**config.mk**
```make
export PLATFORM = ihp-sg13g2
export DESIGN_NAME = multicycle_controller
export DESIGN_NICKNAME = d
export VERILOG_FILES = /design/src/rtl/multicycle_controller.sv
export SDC_FILE = /design/constraint.sdc
export NUM_CORES = 1
export LEC_CHECK = 0
export BUFFER_PORTS_ARGS = -buffer_cell sg13g2_buf_2
export CAP_MARGIN = 20
export CORE_AREA = 20 20 83 86
export DETAILED_ROUTE_END_ITERATION = 10
export DIE_AREA = 0 0 103 106
export GPL_TIMING_DRIVEN = 0
export PLACE_DENSITY = 0.62
export SYNTH_ARGS = -nofsm -noshare
export SYNTH_HDL_FRONTEND = slang
export SYNTH_SLANG_ARGS = --single-unit
```
**constraint.sdc**
```tcl
create_clock -name clk -period 1.1 [get_ports clk]
set_clock_uncertainty 0.1 [all_clocks]
set_input_delay 0.11 -clock clk [delete_from_list [all_inputs] [get_ports clk]]
set_output_delay 0.11 -clock clk [all_outputs]
set_load 0.02 [all_outputs]
```
**src/rtl/multicycle_controller.sv**
```systemverilog
// multicycle_controller
//   Moore main-control FSM for the multi-cycle RV32I core. Decodes the
//   instruction-register fields and drives imm_src for the immediate
//   extender, plus every datapath mux select and write enable.
//
//   Ports:
//     clk, rst                 rising-edge clock, synchronous active-high reset
//     op, funct3, funct7b5     instruction fields (instr[6:0], [14:12], [30])
//     zero                     ALU zero flag (branch resolution)
//     pc_write, ir_write,
//     mem_write, reg_write     write enables (forced 0 while rst=1)
//     adr_src, result_src,
//     alu_src_a, alu_src_b     datapath mux selects
//     alu_control              ALU operation
//     imm_src                  immediate format for the extender
//     state                    debug copy of the state register
//     illegal                  high in the ERROR state
//
//   Build option:
//     ILLEGAL_TRAP_EN  when defined, an unsupported opcode in DECODE parks the
//                      FSM in ERROR (illegal=1) until reset. When undefined,
//                      it returns to FETCH and illegal is tied 0.

module multicycle_controller #(
    parameter int STATE_W = 4
) (
    input  logic               clk,
    input  logic               rst,
    input  logic [6:0]         op,
    input  logic [2:0]         funct3,
    input  logic               funct7b5,
    input  logic               zero,
    output logic               pc_write,
    output logic               adr_src,
    output logic               mem_write,
    output logic               ir_write,
    output logic               reg_write,
    output logic [1:0]         result_src,
    output logic [1:0]         alu_src_a,
    output logic [1:0]         alu_src_b,
    output logic [2:0]         alu_control,
    output logic [2:0]         imm_src,
    output logic [STATE_W-1:0] state,
    output logic               illegal
);

    localparam logic [STATE_W-1:0] FETCH    = STATE_W'(0);
    localparam logic [STATE_W-1:0] DECODE   = STATE_W'(1);
    localparam logic [STATE_W-1:0] MEMADR   = STATE_W'(2);
    localparam logic [STATE_W-1:0] MEMREAD  = STATE_W'(3);
    localparam logic [STATE_W-1:0] MEMWB    = STATE_W'(4);
    localparam logic [STATE_W-1:0] MEMWRITE = STATE_W'(5);
    localparam logic [STATE_W-1:0] EXECUTER = STATE_W'(6);
    localparam logic [STATE_W-1:0] ALUWB    = STATE_W'(7);
    localparam logic [STATE_W-1:0] EXECUTEI = STATE_W'(8);
    localparam logic [STATE_W-1:0] JAL      = STATE_W'(9);
    localparam logic [STATE_W-1:0] BRANCH   = STATE_W'(10);
    localparam logic [STATE_W-1:0] LUI      = STATE_W'(11);
`ifdef ILLEGAL_TRAP_EN
    localparam logic [STATE_W-1:0] ERROR    = STATE_W'(12);
`endif

    localparam logic [6:0] OP_LOAD   = 7'b0000011;
    localparam logic [6:0] OP_STORE  = 7'b0100011;
    localparam logic [6:0] OP_RTYPE  = 7'b0110011;
    localparam logic [6:0] OP_ITYPE  = 7'b0010011;
    localparam logic [6:0] OP_BRANCH = 7'b1100011;
    localparam logic [6:0] OP_JAL    = 7'b1101111;
    localparam logic [6:0] OP_LUI    = 7'b0110111;
    localparam logic [6:0] OP_AUIPC  = 7'b0010111;

    localparam logic [2:0] ALU_ADD = 3'b000;
    localparam logic [2:0] ALU_SUB = 3'b001;
    localparam logic [2:0] ALU_AND = 3'b010;
    localparam logic [2:0] ALU_OR  = 3'b011;
    localparam logic [2:0] ALU_XOR = 3'b100;
    localparam logic [2:0] ALU_SLT = 3'b101;
    localparam logic [2:0] ALU_SLL = 3'b110;
    localparam logic [2:0] ALU_SRL = 3'b111;

    logic [STATE_W-1:0] state_q;
    logic [STATE_W-1:0] state_d;

    // funct3 -> ALU op; allow_sub distinguishes R-type sub from I-type addi.
    function automatic logic [2:0] alu_decode(input logic [2:0] f3,
                                              input logic       f7b5,
                                              input logic       allow_sub);
        logic [2:0] r;
        case (f3)
            3'b000:  r = (allow_sub && f7b5) ? ALU_SUB : ALU_ADD;
            3'b111:  r = ALU_AND;
            3'b110:  r = ALU_OR;
            3'b100:  r = ALU_XOR;
            3'b010:  r = ALU_SLT;
            3'b001:  r = ALU_SLL;
            3'b101:  r = ALU_SRL;
            default: r = ALU_ADD;
        endcase
        return r;
    endfunction

    always_ff @(posedge clk) begin
        if (rst) state_q <= FETCH;
        else     state_q <= state_d;
    end

    always_comb begin
        state_d = FETCH;
        case (state_q)
            FETCH:    state_d = DECODE;
            DECODE: begin
                case (op)
                    OP_LOAD, OP_STORE: state_d = MEMADR;
                    OP_RTYPE:          state_d = EXECUTER;
                    OP_ITYPE:          state_d = EXECUTEI;
                    OP_BRANCH:         state_d = BRANCH;
                    OP_JAL:            state_d = JAL;
                    OP_LUI:            state_d = LUI;
                    OP_AUIPC:          state_d = ALUWB;
`ifdef ILLEGAL_TRAP_EN
                    default:           state_d = ERROR;
`else
                    default:           state_d = FETCH;
`endif
                endcase
            end
            MEMADR:   state_d = (op == OP_STORE) ? MEMWRITE : MEMREAD;
            MEMREAD:  state_d = MEMWB;
            EXECUTER: state_d = ALUWB;
            EXECUTEI: state_d = ALUWB;
            JAL:      state_d = ALUWB;
            LUI:      state_d = ALUWB;
`ifdef ILLEGAL_TRAP_EN
            ERROR:    state_d = ERROR;
`endif
            default:  state_d = FETCH;
        endcase
    end

    // imm_src follows op in every state so the extender output is ready
    // by the time DECODE computes the branch/jal/auipc target.
    always_comb begin
        case (op)
            OP_STORE:          imm_src = 3'b001;
            OP_BRANCH:         imm_src = 3'b010;
            OP_JAL:            imm_src = 3'b011;
            OP_LUI, OP_AUIPC:  imm_src = 3'b100;
            default:           imm_src = 3'b000;
        endcase
    end

    always_comb begin
        pc_write    = 1'b0;
        adr_src     = 1'b0;
        mem_write   = 1'b0;
        ir_write    = 1'b0;
        reg_write   = 1'b0;
        result_src  = 2'b00;
        alu_src_a   = 2'b00;
        alu_src_b   = 2'b00;
        alu_control = ALU_ADD;
        case (state_q)
            FETCH: begin
                ir_write   = 1'b1;
                pc_write   = 1'b1;
                alu_src_b  = 2'b10;
                result_src = 2'b10;
            end
            DECODE: begin
                alu_src_a = 2'b01;
                alu_src_b = 2'b01;
            end
            MEMADR: begin
                alu_src_a = 2'b10;
                alu_src_b = 2'b01;
            end
            MEMREAD:  adr_src = 1'b1;
            MEMWB: begin
                result_src = 2'b01;
                reg_write  = 1'b1;
            end
            MEMWRITE: begin
                adr_src   = 1'b1;
                mem_write = 1'b1;
            end
            EXECUTER: begin
                alu_src_a   = 2'b10;
                alu_control = alu_decode(funct3, funct7b5, 1'b1);
            end
            EXECUTEI: begin
                alu_src_a   = 2'b10;
                alu_src_b   = 2'b01;
                alu_control = alu_decode(funct3, funct7b5, 1'b0);
            end
            ALUWB:    reg_write = 1'b1;
            // alu_out still holds the DECODE target; ALU makes old_pc+4 as link.
            JAL: begin
                alu_src_a = 2'b01;
                alu_src_b = 2'b10;
                pc_write  = 1'b1;
            end
            LUI: begin
                alu_src_a = 2'b11;
                alu_src_b = 2'b01;
            end
            BRANCH: begin
                alu_src_a   = 2'b10;
                alu_control = ALU_SUB;
                case (funct3)
                    3'b000:  pc_write = zero;
                    3'b001:  pc_write = ~zero;
                    default: pc_write = 1'b0;
                endcase
            end
            default: ;
        endcase
        // Reset aborts any in-flight instruction without side effects.
        if (rst) begin
            pc_write  = 1'b0;
            ir_write  = 1'b0;
            mem_write = 1'b0;
            reg_write = 1'b0;
        end
    end

`ifdef ILLEGAL_TRAP_EN
    assign illegal = (state_q == ERROR);
`else
    assign illegal = 1'b0;
`endif

    assign state = state_q;

endmodule

```
# Yosys cells after proc, flatten, opt, wreduce, memory -nomap -nowiden
# Index checks and enable logic that the tools add are counted.
dict set report totals {
  output_inout_bits 22
  romBits 0
  elab_cells 59
  ram_bits 0
  register_bits 4
  input_bits 14
  mem_count 0
  latch_bits 0
}
dict set report classes {
  n_eq_ne 25
  n_mul 0
  div_mod_pow 0
  reduce_logical 11
  mux 21
  bitwise_logic 1
  shifts 0
  add_sub_neg 0
  n_lt_le_gt_ge 0
}
# cell count
set ops {}
lappend ops {{$pmux 4 s7} 1}
lappend ops {{$eq 7x6->1 const B} 3}
lappend ops {{$pmux 3 s7} 1}
lappend ops {{$pmux 4 s5} 1}
lappend ops {{$pmux 3 s6} 1}
lappend ops {{$eq 4x3->1 const B} 4}
lappend ops {{$eq 4x4->1 const B} 4}
lappend ops {{$eq 7x5->1 const B} 2}
lappend ops {{$eq 7x7->1 const B} 2}
lappend ops {{$eq 3x3->1 const B} 4}
lappend ops {{$pmux 3 s4} 1}
lappend ops {{$reduce_or 2->1} 6}
lappend ops {{$reduce_or 4->1} 3}
lappend ops {{$mux 1} 9}
lappend ops {{$pmux 3 s3} 1}
lappend ops {{$eq 4x2->1 const B} 2}
lappend ops {{$pmux 2 s2} 2}
lappend ops {{$eq 7x2->1 const B} 1}
lappend ops {{$pmux 2 s3} 1}
lappend ops {{$eq 4x1->1 const B} 1}
lappend ops {{$logic_not 4->1} 1}
lappend ops {{$pmux 1 s2} 2}
lappend ops {{$eq 3x1->1 const B} 1}
lappend ops {{$eq 3x2->1 const B} 1}
lappend ops {{3 further kinds} 3}

# Depth between registers and ports, before layout
# Gate-level depths: netlist of the first run.
dict set report depth {
  depth_word 4
  ltp_mapped 5
  mapped_depth_nobuf 4
}

# Least setup slack after synthesis of the first run
# OpenSTA, ideal clock, no wires.
dict set report synth_timing {
  kind {reg-to-output}
  from {register state_q[3] (netlist: state[3])}
  to {output port ir_write}
  stages_incl_launch_ff 4
  t_required_ns 0.890
  path_buffers 0
  setup_slack_ns -0.022
  t_arrival_ns 0.912
  path_cell_list {dfrbpq_1 > or2_1 > nor3_1 > nor2b_1}
}
dict set report synth_between {
  elab_chain_len 3
}
# item line_no
set synth_lines {}
lappend synth_lines {{start: declaration} 81} ;# logic [STATE_W-1:0] state_q;
lappend synth_lines {{start signal: assignment} 104} ;# else state_q <= state_d;
lappend synth_lines {{$logic_not 4->1} 162} ;# case (state_q)
lappend synth_lines {{$mux 1} 162}
lappend synth_lines {{$mux 1} 218} ;# if (rst) begin
lappend synth_lines {{end: declaration} 36} ;# output logic ir_write,
# Every way passes these cells.

# Final worst setup path of the first run
dict set report layout_timing {
  from {register state_q[1] (netlist: state[1])}
  to {output port alu_control[1]}
}
dict set report layout_between {
  elab_chain_len 2
  elab_cells_between_ends 4
  classes_between {eq/ne: 3; mux: 1}
}
# item line_no
set layout_lines {}
lappend layout_lines {{$eq 4x4->1 / $eq 4x3->1 (equally long branches)} 162}
lappend layout_lines {{$pmux 3 s3 (*)} 162}
lappend layout_lines {{end: declaration} 41} ;# output logic [2:0] alu_control,
# Every way passes the cells marked *; elsewhere a longest branch is shown, timed or not.

==> flow_metrics.env, run 1 <==
export IMPL_setup_slack_ns=-0.1028
export IMPL_htreeDepth=1
export IMPL_power_total_mw=0.5238
export IMPL_ys_warn_count=1
export IMPL_die_w_um=103
export IMPL_ant_nets=0
export IMPL_syn_inst=111
export IMPL_critical_path_max_stage_delay_ns=0.19
export IMPL_cts_tree="done"
export IMPL_insertion_delay_ns=0.14
export IMPL_antenna_found_initial=0
export IMPL_slew_headroom_pct=92.86
export IMPL_ios=36
export IMPL_root_buffer="buf_2"
export IMPL_largest_reg_flops=4
export IMPL_drc=0
export IMPL_synth_simple_gate_area_share_pct=47.56
export IMPL_via_per_inst=5.455
export IMPL_crit_path_end_kind="output port"
export IMPL_power_density_nw_per_um2=241.2
export IMPL_grt_pass1_vias=917
export IMPL_tap_cells=0
export IMPL_die_y_um=106
export IMPL_dieArea_sq_um=10920
export IMPL_cap_violations=0
export IMPL_final_common_cell="buf_2"
export IMPL_cts_buffers_inserted=3
export IMPL_num_rows=16
export IMPL_grt_usage_pct=4.903
export IMPL_drv_fanout=0
export IMPL_grt_pass1_wl_mm=5.860
export IMPL_metal4_usage_pct=0
export IMPL_fill_cells=225
export IMPL_critical_path_class="reg -> out"
export IMPL_synth_cell_types=35
export IMPL_drt_wirelength_per_cell_um=23.45
export IMPL_grt_busiest_layer="Metal2"
export IMPL_maxSlewViolCount=0
export IMPL_ir_drop_mv=3.273
export IMPL_synth_area_per_cell_sq_um=12.03
export IMPL_fin_area_sq_um=2172
export IMPL_hold_class="in -> reg"
export IMPL_leakagePower_nw=117.6
export IMPL_gp_congestion=0.5469
export IMPL_tightest_slew_ns=0.1791
export IMPL_setup_violations=10
export IMPL_critPathLaunchType="flop"
export IMPL_routed_wl_mm=4.128
export IMPL_n_antenna_cell=0
export IMPL_io_buffer_count=33
export IMPL_synth_area_sq_um=1335
export IMPL_cp_required_ns=0.89
export IMPL_grt_max_degree=9
export IMPL_synthXorXnorAreaFrac_pct=5.435
export IMPL_clockBufferDepth=2
export IMPL_synth_mux_area_share_pct=1.359
export IMPL_synth_compound_area_share_pct=16.85
export IMPL_coreArea_sq_um=3774
export IMPL_post_route_min_period_ns=1.203
export IMPL_violations="negative setup slack"
export IMPL_slowest_stage="dfrbpq_2"
export IMPL_fin_crit_sh_pct=109.3
export IMPL_status="complete, but fails checks"
export IMPL_hpwl_mm=2.900
export IMPL_cts_hold_buffers=0
export IMPL_hold_violations=0
export IMPL_cts_clk_slew_worst_paths_ns=0.03
export IMPL_drtIter0Drc=56
export IMPL_rsz0062_at_grt="yes"
export IMPL_initial_core_util_pct=35.38
export IMPL_area_delta_synth_final_pct=62.64
export IMPL_fin_nets=192
export IMPL_synth_comb_area_leader="simple AND/OR/NAND/NOR gates"
export IMPL_final_cell_mix="buf_2, buf_1, buf_8, nor2_1, nor2b_1"
export IMPL_cts_sinks=4
export IMPL_grt_util_metal3_pct=6.583
export IMPL_fmaxAchievable_mhz=831.4
export IMPL_drt_pass1_iterations=4
export IMPL_grt_overflow=0
export IMPL_synth_seq_cells=4
export IMPL_crit_chain="buf_8 > buf_16 > nand2b_1 > or2_1 > a21oi_2 > nor2b_1 > buf_2"
export IMPL_place_area_sq_um=1707
export IMPL_dominantRegCellSynth="dfrbpq_1"
export IMPL_crit_path_max_fanout=4
export IMPL_ys_seq_area_share_pct=14.67
export IMPL_arrival_ns=0.99
export IMPL_grtUsagemetal2_pct=14.21
export IMPL_layout_drive_gt1_share_pct=48.30
export IMPL_dr_total_vias=960
==> cell type report <==
class,count,area [sq um],area share (%)
Multi-Input combinational cell,93,1038,47.79
Tie cell,5,36.29,1.671
Clock buffer,3,27.22,1.253
Sequential cell,4,203.2,9.357
Timing Repair Buffer,60,698.5,32.16
Inverter,5,36.29,1.671
Buffer,6,132.5,6.099
==> through the flow <==
stage	setup TNS [ns]	std cells	utilization (%)	hold WS, ns	setup WS [ns]
2_1_floorplan	0	114	-	0.06785	0.07542
4_1_cts	-0.3569	174	53.51	0.07068	-0.08624
3_5_place_dp	-0.6123	153	45.24	0.2055	-0.1008
3_3_place_gp	0	147	44.09	0.1967	0.09733
6_report	-0.4660	176	57.55	0.08096	-0.1028
5_1_grt	-1.203	176	57.55	0.08933	-0.1647
==> timing repair <==
item                       CTS  global route
pin swaps                    8             8
setup buffers               19             7
setup endpoints to repair   16            16
resized for setup           28            20
==> logic make-up (layout without fill, tap and decap cells) <==
| group | after synthesis | count (layout) |
|---|---|---|
| buf+inv | 12 | 74 |
| simple gates | 66 | 66 |
| compound gates | 21 | 21 |
| flops | 4 | 4 |
| xor+xnor | 5 | 5 |
| other cells | 2 | 5 |
| mux | 1 | 1 |
==> Yosys cell counts, types with 3 or more instances <==
cell	number	area, sq um
nor2b_1	10	90.72
a21oi_1	9	81.65
nor2_1	9	65.32
nor3_1	8	72.58
nand2_1	7	50.80
nand2b_1	6	54.43
inv_1	5	27.22
nand3_1	5	45.36
nor2b_2	5	63.50
dfrbpq_1	4	196.0
o21ai_1	4	36.29
a21o_1	3	38.10
and2_1	3	27.22
buf_8	3	70.76
or2_1	3	27.22
xnor2_1	3	43.55
==> worst max-delay path, delay by kind of cell, from the launching register on <==
family | cells | cell delay (ns)
buffers and inverters | 3 | 0.26
AND/OR/NAND/NOR | 3 | 0.34
flip-flops | 1 | 0.19
AO/OA/AOI/OAI | 1 | 0.07
==> layer usage <==
layer	wire length [um]	vias to the layer above	part of all wire, %
Metal1	-	505	-
Metal2	2468	445	60
Metal3	1630	10	39
Metal4	28	0	0.68
Metal5	0	-	0
==> worst paths after layout <==
path              cells past startpoint  slack (ns)                   to                start
hold reg to reg                       4        0.39  state[2]$_SDFF_PP0_  state[2]$_SDFF_PP0_
setup / recovery                      7       -0.10       alu_control[1]  state[1]$_SDFF_PP0_
hold / removal                        2        0.08  state[3]$_SDFF_PP0_                  rst
setup reg to reg                      8       -0.01  state[0]$_SDFF_PP0_  state[1]$_SDFF_PP0_
==> where the power goes <==
part	switching, mW	internal, mW	total (mW)
combinational	0.111	0.116	0.227
sequential	0.00409	0.204	0.208
clock	0.0351	0.0531	0.0882
Power figures use the tool's default switching activity.
==> run 2: changes to the inputs <==
--- a/config.mk
+++ b/config.mk
@@ -7,11 +7,13 @@
 export LEC_CHECK = 0
 export BUFFER_PORTS_ARGS = -buffer_cell sg13g2_buf_2
 export CAP_MARGIN = 20
+export CELL_PAD_IN_SITES_DETAIL_PLACEMENT = 1
+export CELL_PAD_IN_SITES_GLOBAL_PLACEMENT = 1
 export CORE_AREA = 20 20 83 86
 export DETAILED_ROUTE_END_ITERATION = 10
 export DIE_AREA = 0 0 103 106
 export GPL_TIMING_DRIVEN = 0
-export PLACE_DENSITY = 0.62
+export PLACE_DENSITY = 0.81
 export SYNTH_ARGS = -nofsm -noshare
 export SYNTH_HDL_FRONTEND = slang
 export SYNTH_SLANG_ARGS = --single-unit
==> run 2 against run 1 <==
Against the previous run:
- die area stayed put
- maximum frequency is 6.4% lower
- the run still ends with negative setup slack unresolved
- largest power group unchanged
- non-clock buffer count is 3 higher
==> flow_metrics.env, run 2 (same netlist as run 1, synthesis figures left out) <==
export IMPL_status="complete, but fails checks"
export IMPL_violations="negative setup slack"
export IMPL_dr_wl_metal4_um=236
export IMPL_register_area_sq_um=203.2
export IMPL_switchingPower_mw=0.1817
export IMPL_final_common_cell="buf_2"
export IMPL_power_frac_seq_pct=36.7
export IMPL_final_cell_mix="buf_2, buf_1, buf_8, nor2b_2, nor2_1"
export IMPL_cts_buffers_inserted=3
export IMPL_cap_violations=0
export IMPL_setup_violations=16
export IMPL_grt_pass1_vias=1034
export IMPL_root_buffer="buf_2"
export IMPL_critical_path_max_stage_delay_ns=0.21
export IMPL_cts_tree="done"
export IMPL_gp_congestion=0.5237
export IMPL_critical_path_class="reg -> out"
export IMPL_via_per_inst=6.106
export IMPL_arrival_ns=1.08
export IMPL_grt_overflow=0
export IMPL_maxSlewViolCount=0
export IMPL_hold_violations=0
export IMPL_path_delay_family="buffers and inverters"
export IMPL_p_comb_share_pct=45.8
export IMPL_insertion_delay_ns=0.14
export IMPL_multiInputGateArea_sq_um=1060
export IMPL_final_core_util_pct=60.58
export IMPL_drt_pass1_iterations=4
export IMPL_ant_nets=0
export IMPL_stdcell_count=179
export IMPL_fin_nets=195
export IMPL_n_antenna_cell=0
export IMPL_htreeDepth=1
export IMPL_routed_top_layer="Metal4"
export IMPL_initial_core_util_pct=35.38
export IMPL_grt_usage_pct=6.155
export IMPL_grt_max_degree=9
export IMPL_rsz0062_at_grt="yes"
export IMPL_pre_cts_slack_ns=-0.1068
export IMPL_leakagePower_nw=95.90
export IMPL_post_route_min_period_ns=1.285
export IMPL_critPathLaunchType="flop"
export IMPL_crit_chain="buf_8 > buf_16 > buf_4 > nor2b_2 > nor2_2 > xor2_1 > nor2_1 > buf_2"
export IMPL_layout_drive_gt1_share_pct=51.96
export IMPL_antenna_found_initial=0
export IMPL_cts_sinks=4
export IMPL_setup_slack_ns=-0.1850
export IMPL_tap_cells=0
export IMPL_fin_hold_ws_ns=0.08135
export IMPL_routed_wl_metal3_mm=2.335
export IMPL_fin_crit_sh_pct=116.8
export IMPL_drv_fanout=0
export IMPL_cp_required_ns=0.89
export IMPL_largest_reg_flops=4
export IMPL_io_buffer_count=33
export IMPL_power_density_nw_per_um2=249.5
export IMPL_die_y_um=106
export IMPL_ios=36
export IMPL_routed_wl_mm=5.697
export IMPL_ir_drop_mv=3.191
export IMPL_cts_clk_slew_worst_paths_ns=0.04
export IMPL_hpwl_mm=3.127
export IMPL_drc=0
export IMPL_intPower_mw=0.3886
export IMPL_slowest_stage="dfrbpq_2"
export IMPL_fmaxAchievable_mhz=778.2
export IMPL_crit_path_end_kind="output port"
export IMPL_cp_num_buf_inv=4
export IMPL_grt_pass1_wl_mm=7.243
export IMPL_fill_cells=270
export IMPL_dp_cells=153
export IMPL_coreArea_sq_um=3774
export IMPL_hold_class="in -> reg"
export IMPL_dr_total_vias=1093
export IMPL_clockBufferDepth=2
export IMPL_drtIter0Drc=71
export IMPL_dieArea_sq_um=10920
export IMPL_drt_wirelength_per_cell_um=31.83
export IMPL_num_rows=16
export IMPL_area_delta_synth_final_pct=71.20
export IMPL_wl_metal2_mm=3.125
export IMPL_slew_headroom_pct=91.74
export IMPL_reg2reg_slack_ns=-0.03
export IMPL_tightest_slew_ns=0.2072
export IMPL_die_w_um=103
export IMPL_power_switching_share_pct=31.86
export IMPL_clockPowerShare_pct=17.5
export IMPL_crit_path_max_fanout=4
==> run 2: path summary, 6_finish.rpt <==
check                                    startpoint                   to  depth (start not counted)
worst max register to register  state[1]$_SDFF_PP0_  state[1]$_SDFF_PP0_                          6
worst max-delay path            state[1]$_SDFF_PP0_         alu_src_b[0]                          8
worst min-delay path                            rst  state[3]$_SDFF_PP0_                          2
worst min register to register  state[2]$_SDFF_PP0_  state[3]$_SDFF_PP0_                          2
==> run 2: metal layers <==
| metal | vias to the layer above | global-route usage (%) |
|---|---|---|
| Metal1 | 510 | - |
| Metal2 | 547 | 18.25 |
| Metal3 | 36 | 7.966 |
| Metal4 | 0 | 0 |
| Metal5 | - | 0 |
==> run 2: power by group through the flow <==
| stage | registers [mW] | clock network (mW) | logic [mW] |
|---|---|---|---|
| 6_report | 0.209 | 0.100 | 0.261 |
| 3_3_place_gp | 0.206 | 0 | 0.174 |
| 5_1_grt | 0.209 | 0.107 | 0.277 |
| 4_1_cts | 0.208 | 0.0905 | 0.213 |
| 2_1_floorplan | 0.209 | 0 | 0.112 |
| 3_5_place_dp | 0.206 | 0 | 0.184 |
==> run 2: final cells by class <==
type | count | area share, %
Multi-Input combinational cell | 93 | 46.35
Buffer | 5 | 4.762
Timing Repair Buffer | 64 | 35.71
Sequential cell | 4 | 8.889
Inverter | 5 | 1.508
Clock buffer | 3 | 1.190
Tie cell | 5 | 1.587
==> run 2: what timing repair did <==
action                     4_1_cts  5_1_grt
hold buffers                     0        0
pin swaps                        9       12
setup endpoints to repair       16       16
gates cloned                     0        0
setup buffers                   15       10
resized for setup               34       26
==> run 2: metrics by stage <==
step | setup TNS [ns] | instance area [sq um] | power [mW]
after floorplan | 0 | 1364 | 0.3206
after global placement | 0 | 1664 | 0.3802
after detailed placement | -0.6515 | 1707 | 0.3899
after CTS | -0.2085 | 2009 | 0.5117
after global routing | -2.396 | 2286 | 0.5939
final | -1.565 | 2286 | 0.5705
==> run 3: changes to the inputs <==
--- a/config.mk
+++ b/config.mk
@@ -10,6 +10,7 @@
 export CELL_PAD_IN_SITES_DETAIL_PLACEMENT = 1
 export CELL_PAD_IN_SITES_GLOBAL_PLACEMENT = 1
 export CORE_AREA = 20 20 83 86
+export CTS_BUF_LIST = sg13g2_buf_8
 export DETAILED_ROUTE_END_ITERATION = 10
 export DIE_AREA = 0 0 103 106
 export GPL_TIMING_DRIVEN = 0
==> run 3 against run 2 <==
Against the previous run:
- sequential share of layout area is essentially flat
- highest routed layer unchanged
- largest power group is now clock
- die area is the same
- power grew 25%
- clock-buffer cell count is the same
- the flow still finishes with violations (negative setup slack)
- worst hold slack gained 0.032 ns
- critical endpoint is now alu_control[1]
- wire length shrank 4.3%
==> flow_metrics.env, run 3 (same netlist as run 1, synthesis figures left out) <==
export IMPL_status="complete, but fails checks"
export IMPL_violations="negative setup slack"
export IMPL_grt_pass1_wl_mm=7.192
export IMPL_pre_cts_slack_ns=-0.1068
export IMPL_hold_class="in -> reg"
export IMPL_dieArea_sq_um=10920
export IMPL_place_area_sq_um=1707
export IMPL_post_route_min_period_ns=1.234
export IMPL_routed_wl_mm=5.452
export IMPL_cts_hold_buffers=0
export IMPL_largest_reg_flops=4
export IMPL_final_cell_mix="buf_2, buf_1, buf_8, nor2b_2, nor2b_1"
export IMPL_cap_violations=0
export IMPL_root_buffer="buf_8"
export IMPL_metal4_usage_pct=0
export IMPL_io_buffer_count=33
export IMPL_hold_start="rst"
export IMPL_antenna_found_initial=0
export IMPL_gp_congestion=0.5237
export IMPL_area_delta_synth_final_pct=71.74
export IMPL_intPower_mw=0.5267
export IMPL_final_core_util_pct=60.77
export IMPL_grt_busiest_layer="Metal2"
export IMPL_grt_overflow=0
export IMPL_cts_sinks=4
export IMPL_drc=0
export IMPL_ir_drop_mv=7.081
export IMPL_switchingPower_mw=0.1857
export IMPL_hpwl_mm=3.127
export IMPL_drv_fanout=0
export IMPL_drt_pass1_iterations=4
export IMPL_path_common_cell="buf_8"
export IMPL_fin_crit_sh_pct=112.2
export IMPL_power_frac_seq_pct=29.4
export IMPL_num_rows=16
export IMPL_fill_cells=266
export IMPL_grt_max_degree=9
export IMPL_tap_cells=0
export IMPL_die_y_um=106
export IMPL_n_antenna_cell=0
export IMPL_ios=36
export IMPL_crit_path_max_fanout=5
export IMPL_dr_total_vias=1073
export IMPL_clockBufferDepth=2
export IMPL_cts_clk_slew_worst_paths_ns=0.02
export IMPL_critPathLaunchType="flop"
export IMPL_maxSlewViolCount=0
export IMPL_tightest_slew_ns=0.1805
export IMPL_r2r_start="state[1]$_SDFF_PP0_"
export IMPL_drtIter0Drc=47
export IMPL_critical_path_max_stage_delay_ns=0.19
export IMPL_layout_drive_gt1_share_pct=50.57
export IMPL_fin_area_sq_um=2293
export IMPL_htreeDepth=1
export IMPL_grt_util_metal3_pct=8.328
export IMPL_fin_nets=192
export IMPL_final_common_cell="buf_2"
export IMPL_crit_path_end_kind="output port"
export IMPL_drt_wirelength_per_cell_um=30.98
export IMPL_hold_violations=0
export IMPL_rsz0062_at_grt="yes"
export IMPL_cts_buffers_inserted=3
export IMPL_path_delay_family="simple AND/OR/NAND/NOR gates"
export IMPL_cp_startpoint="state[1]$_SDFF_PP0_"
export IMPL_via_per_inst=6.097
export IMPL_slowest_stage="dfrbpq_2"
export IMPL_setup_violations=10
export IMPL_initial_core_util_pct=35.38
export IMPL_cts_tree="done"
export IMPL_die_w_um=103
export IMPL_setup_slack_ns=-0.1343
export IMPL_grtUsagemetal2_pct=16.32
export IMPL_arrival_ns=1.02
export IMPL_reg2reg_slack_ns=-0.03
export IMPL_leakagePower_nw=96.15
export IMPL_cp_required_ns=0.89
export IMPL_critical_path_class="reg -> out"
export IMPL_insertion_delay_ns=0.12
export IMPL_fmaxAchievable_mhz=810.2
export IMPL_clockPowerShare_pct=35.8
export IMPL_grt_pass1_vias=1092
export IMPL_power_total_mw=0.7125
export IMPL_cp_num_buf_inv=3
export IMPL_grt_usage_pct=5.857
export IMPL_power_switching_share_pct=26.06
export IMPL_p_comb_share_pct=34.8
export IMPL_ant_nets=0
export IMPL_power_density_nw_per_um2=310.7
export IMPL_coreArea_sq_um=3774
export IMPL_crit_chain="buf_8 > buf_16 > nand2b_1 > or2_1 > a21oi_2 > nor2b_2 > buf_8"
export IMPL_slew_headroom_pct=92.80
export IMPL_finalSetupTns_ns=-0.7477
-- run 3: cell types whose count changed in the layout (fill, tap and decap cells not counted), sizes merged --
cell,previous run,this run
buf,72,69
-- run 3: repair_timing --
action	in CTS	in global routing
pin swaps	5	16
hold endpoints to repair	0	0
resized for setup	32	26
setup buffers	12	12
endpoints found under the setup margin	16	16
-- run 3: power by group through the flow --
stage	Sequential, mW	Clock (mW)	Combinational, mW
after floorplan	0.209	0	0.112
after global placement	0.206	0	0.174
after detailed placement	0.206	0	0.184
after CTS	0.207	0.255	0.218
after global routing	0.210	0.263	0.265
final	0.210	0.255	0.248
-- run 3: area by class of cell --
type / instances / area (sq um) / share of cell area (%)
Buffer: 6 / 132.5 / 5.775
Clock buffer: 3 / 70.76 / 3.085
Inverter: 5 / 36.29 / 1.582
Multi-Input combinational cell: 93 / 1063 / 46.36
Sequential cell: 4 / 203.2 / 8.861
Tie cell: 5 / 36.29 / 1.582
Timing Repair Buffer: 60 / 751.2 / 32.75
-- run 3: path summary, 6_finish.rpt --
path / to / depth (start not counted)
setup reg to reg: state[2]$_SDFF_PP0_ / 8
hold / removal: state[3]$_SDFF_PP0_ / 2
hold reg to reg: state[0]$_SDFF_PP0_ / 4
setup / recovery: alu_control[1] / 7
-- run 3: per-layer routing --
metal / vias up / wire length, um
Metal1: 504 / -
Metal2: 541 / 3187
Metal3: 28 / 2166
Metal4: 0 / 99
Metal5: - / 0
-- run 3: per-stage QoR --
step	hold WS, ns	cells
after floorplan	0.06785	114
after global placement	0.1935	147
after detailed placement	0.2010	153
after CTS	0.1067	168
after global routing	0.1222	176
final	0.1129	176
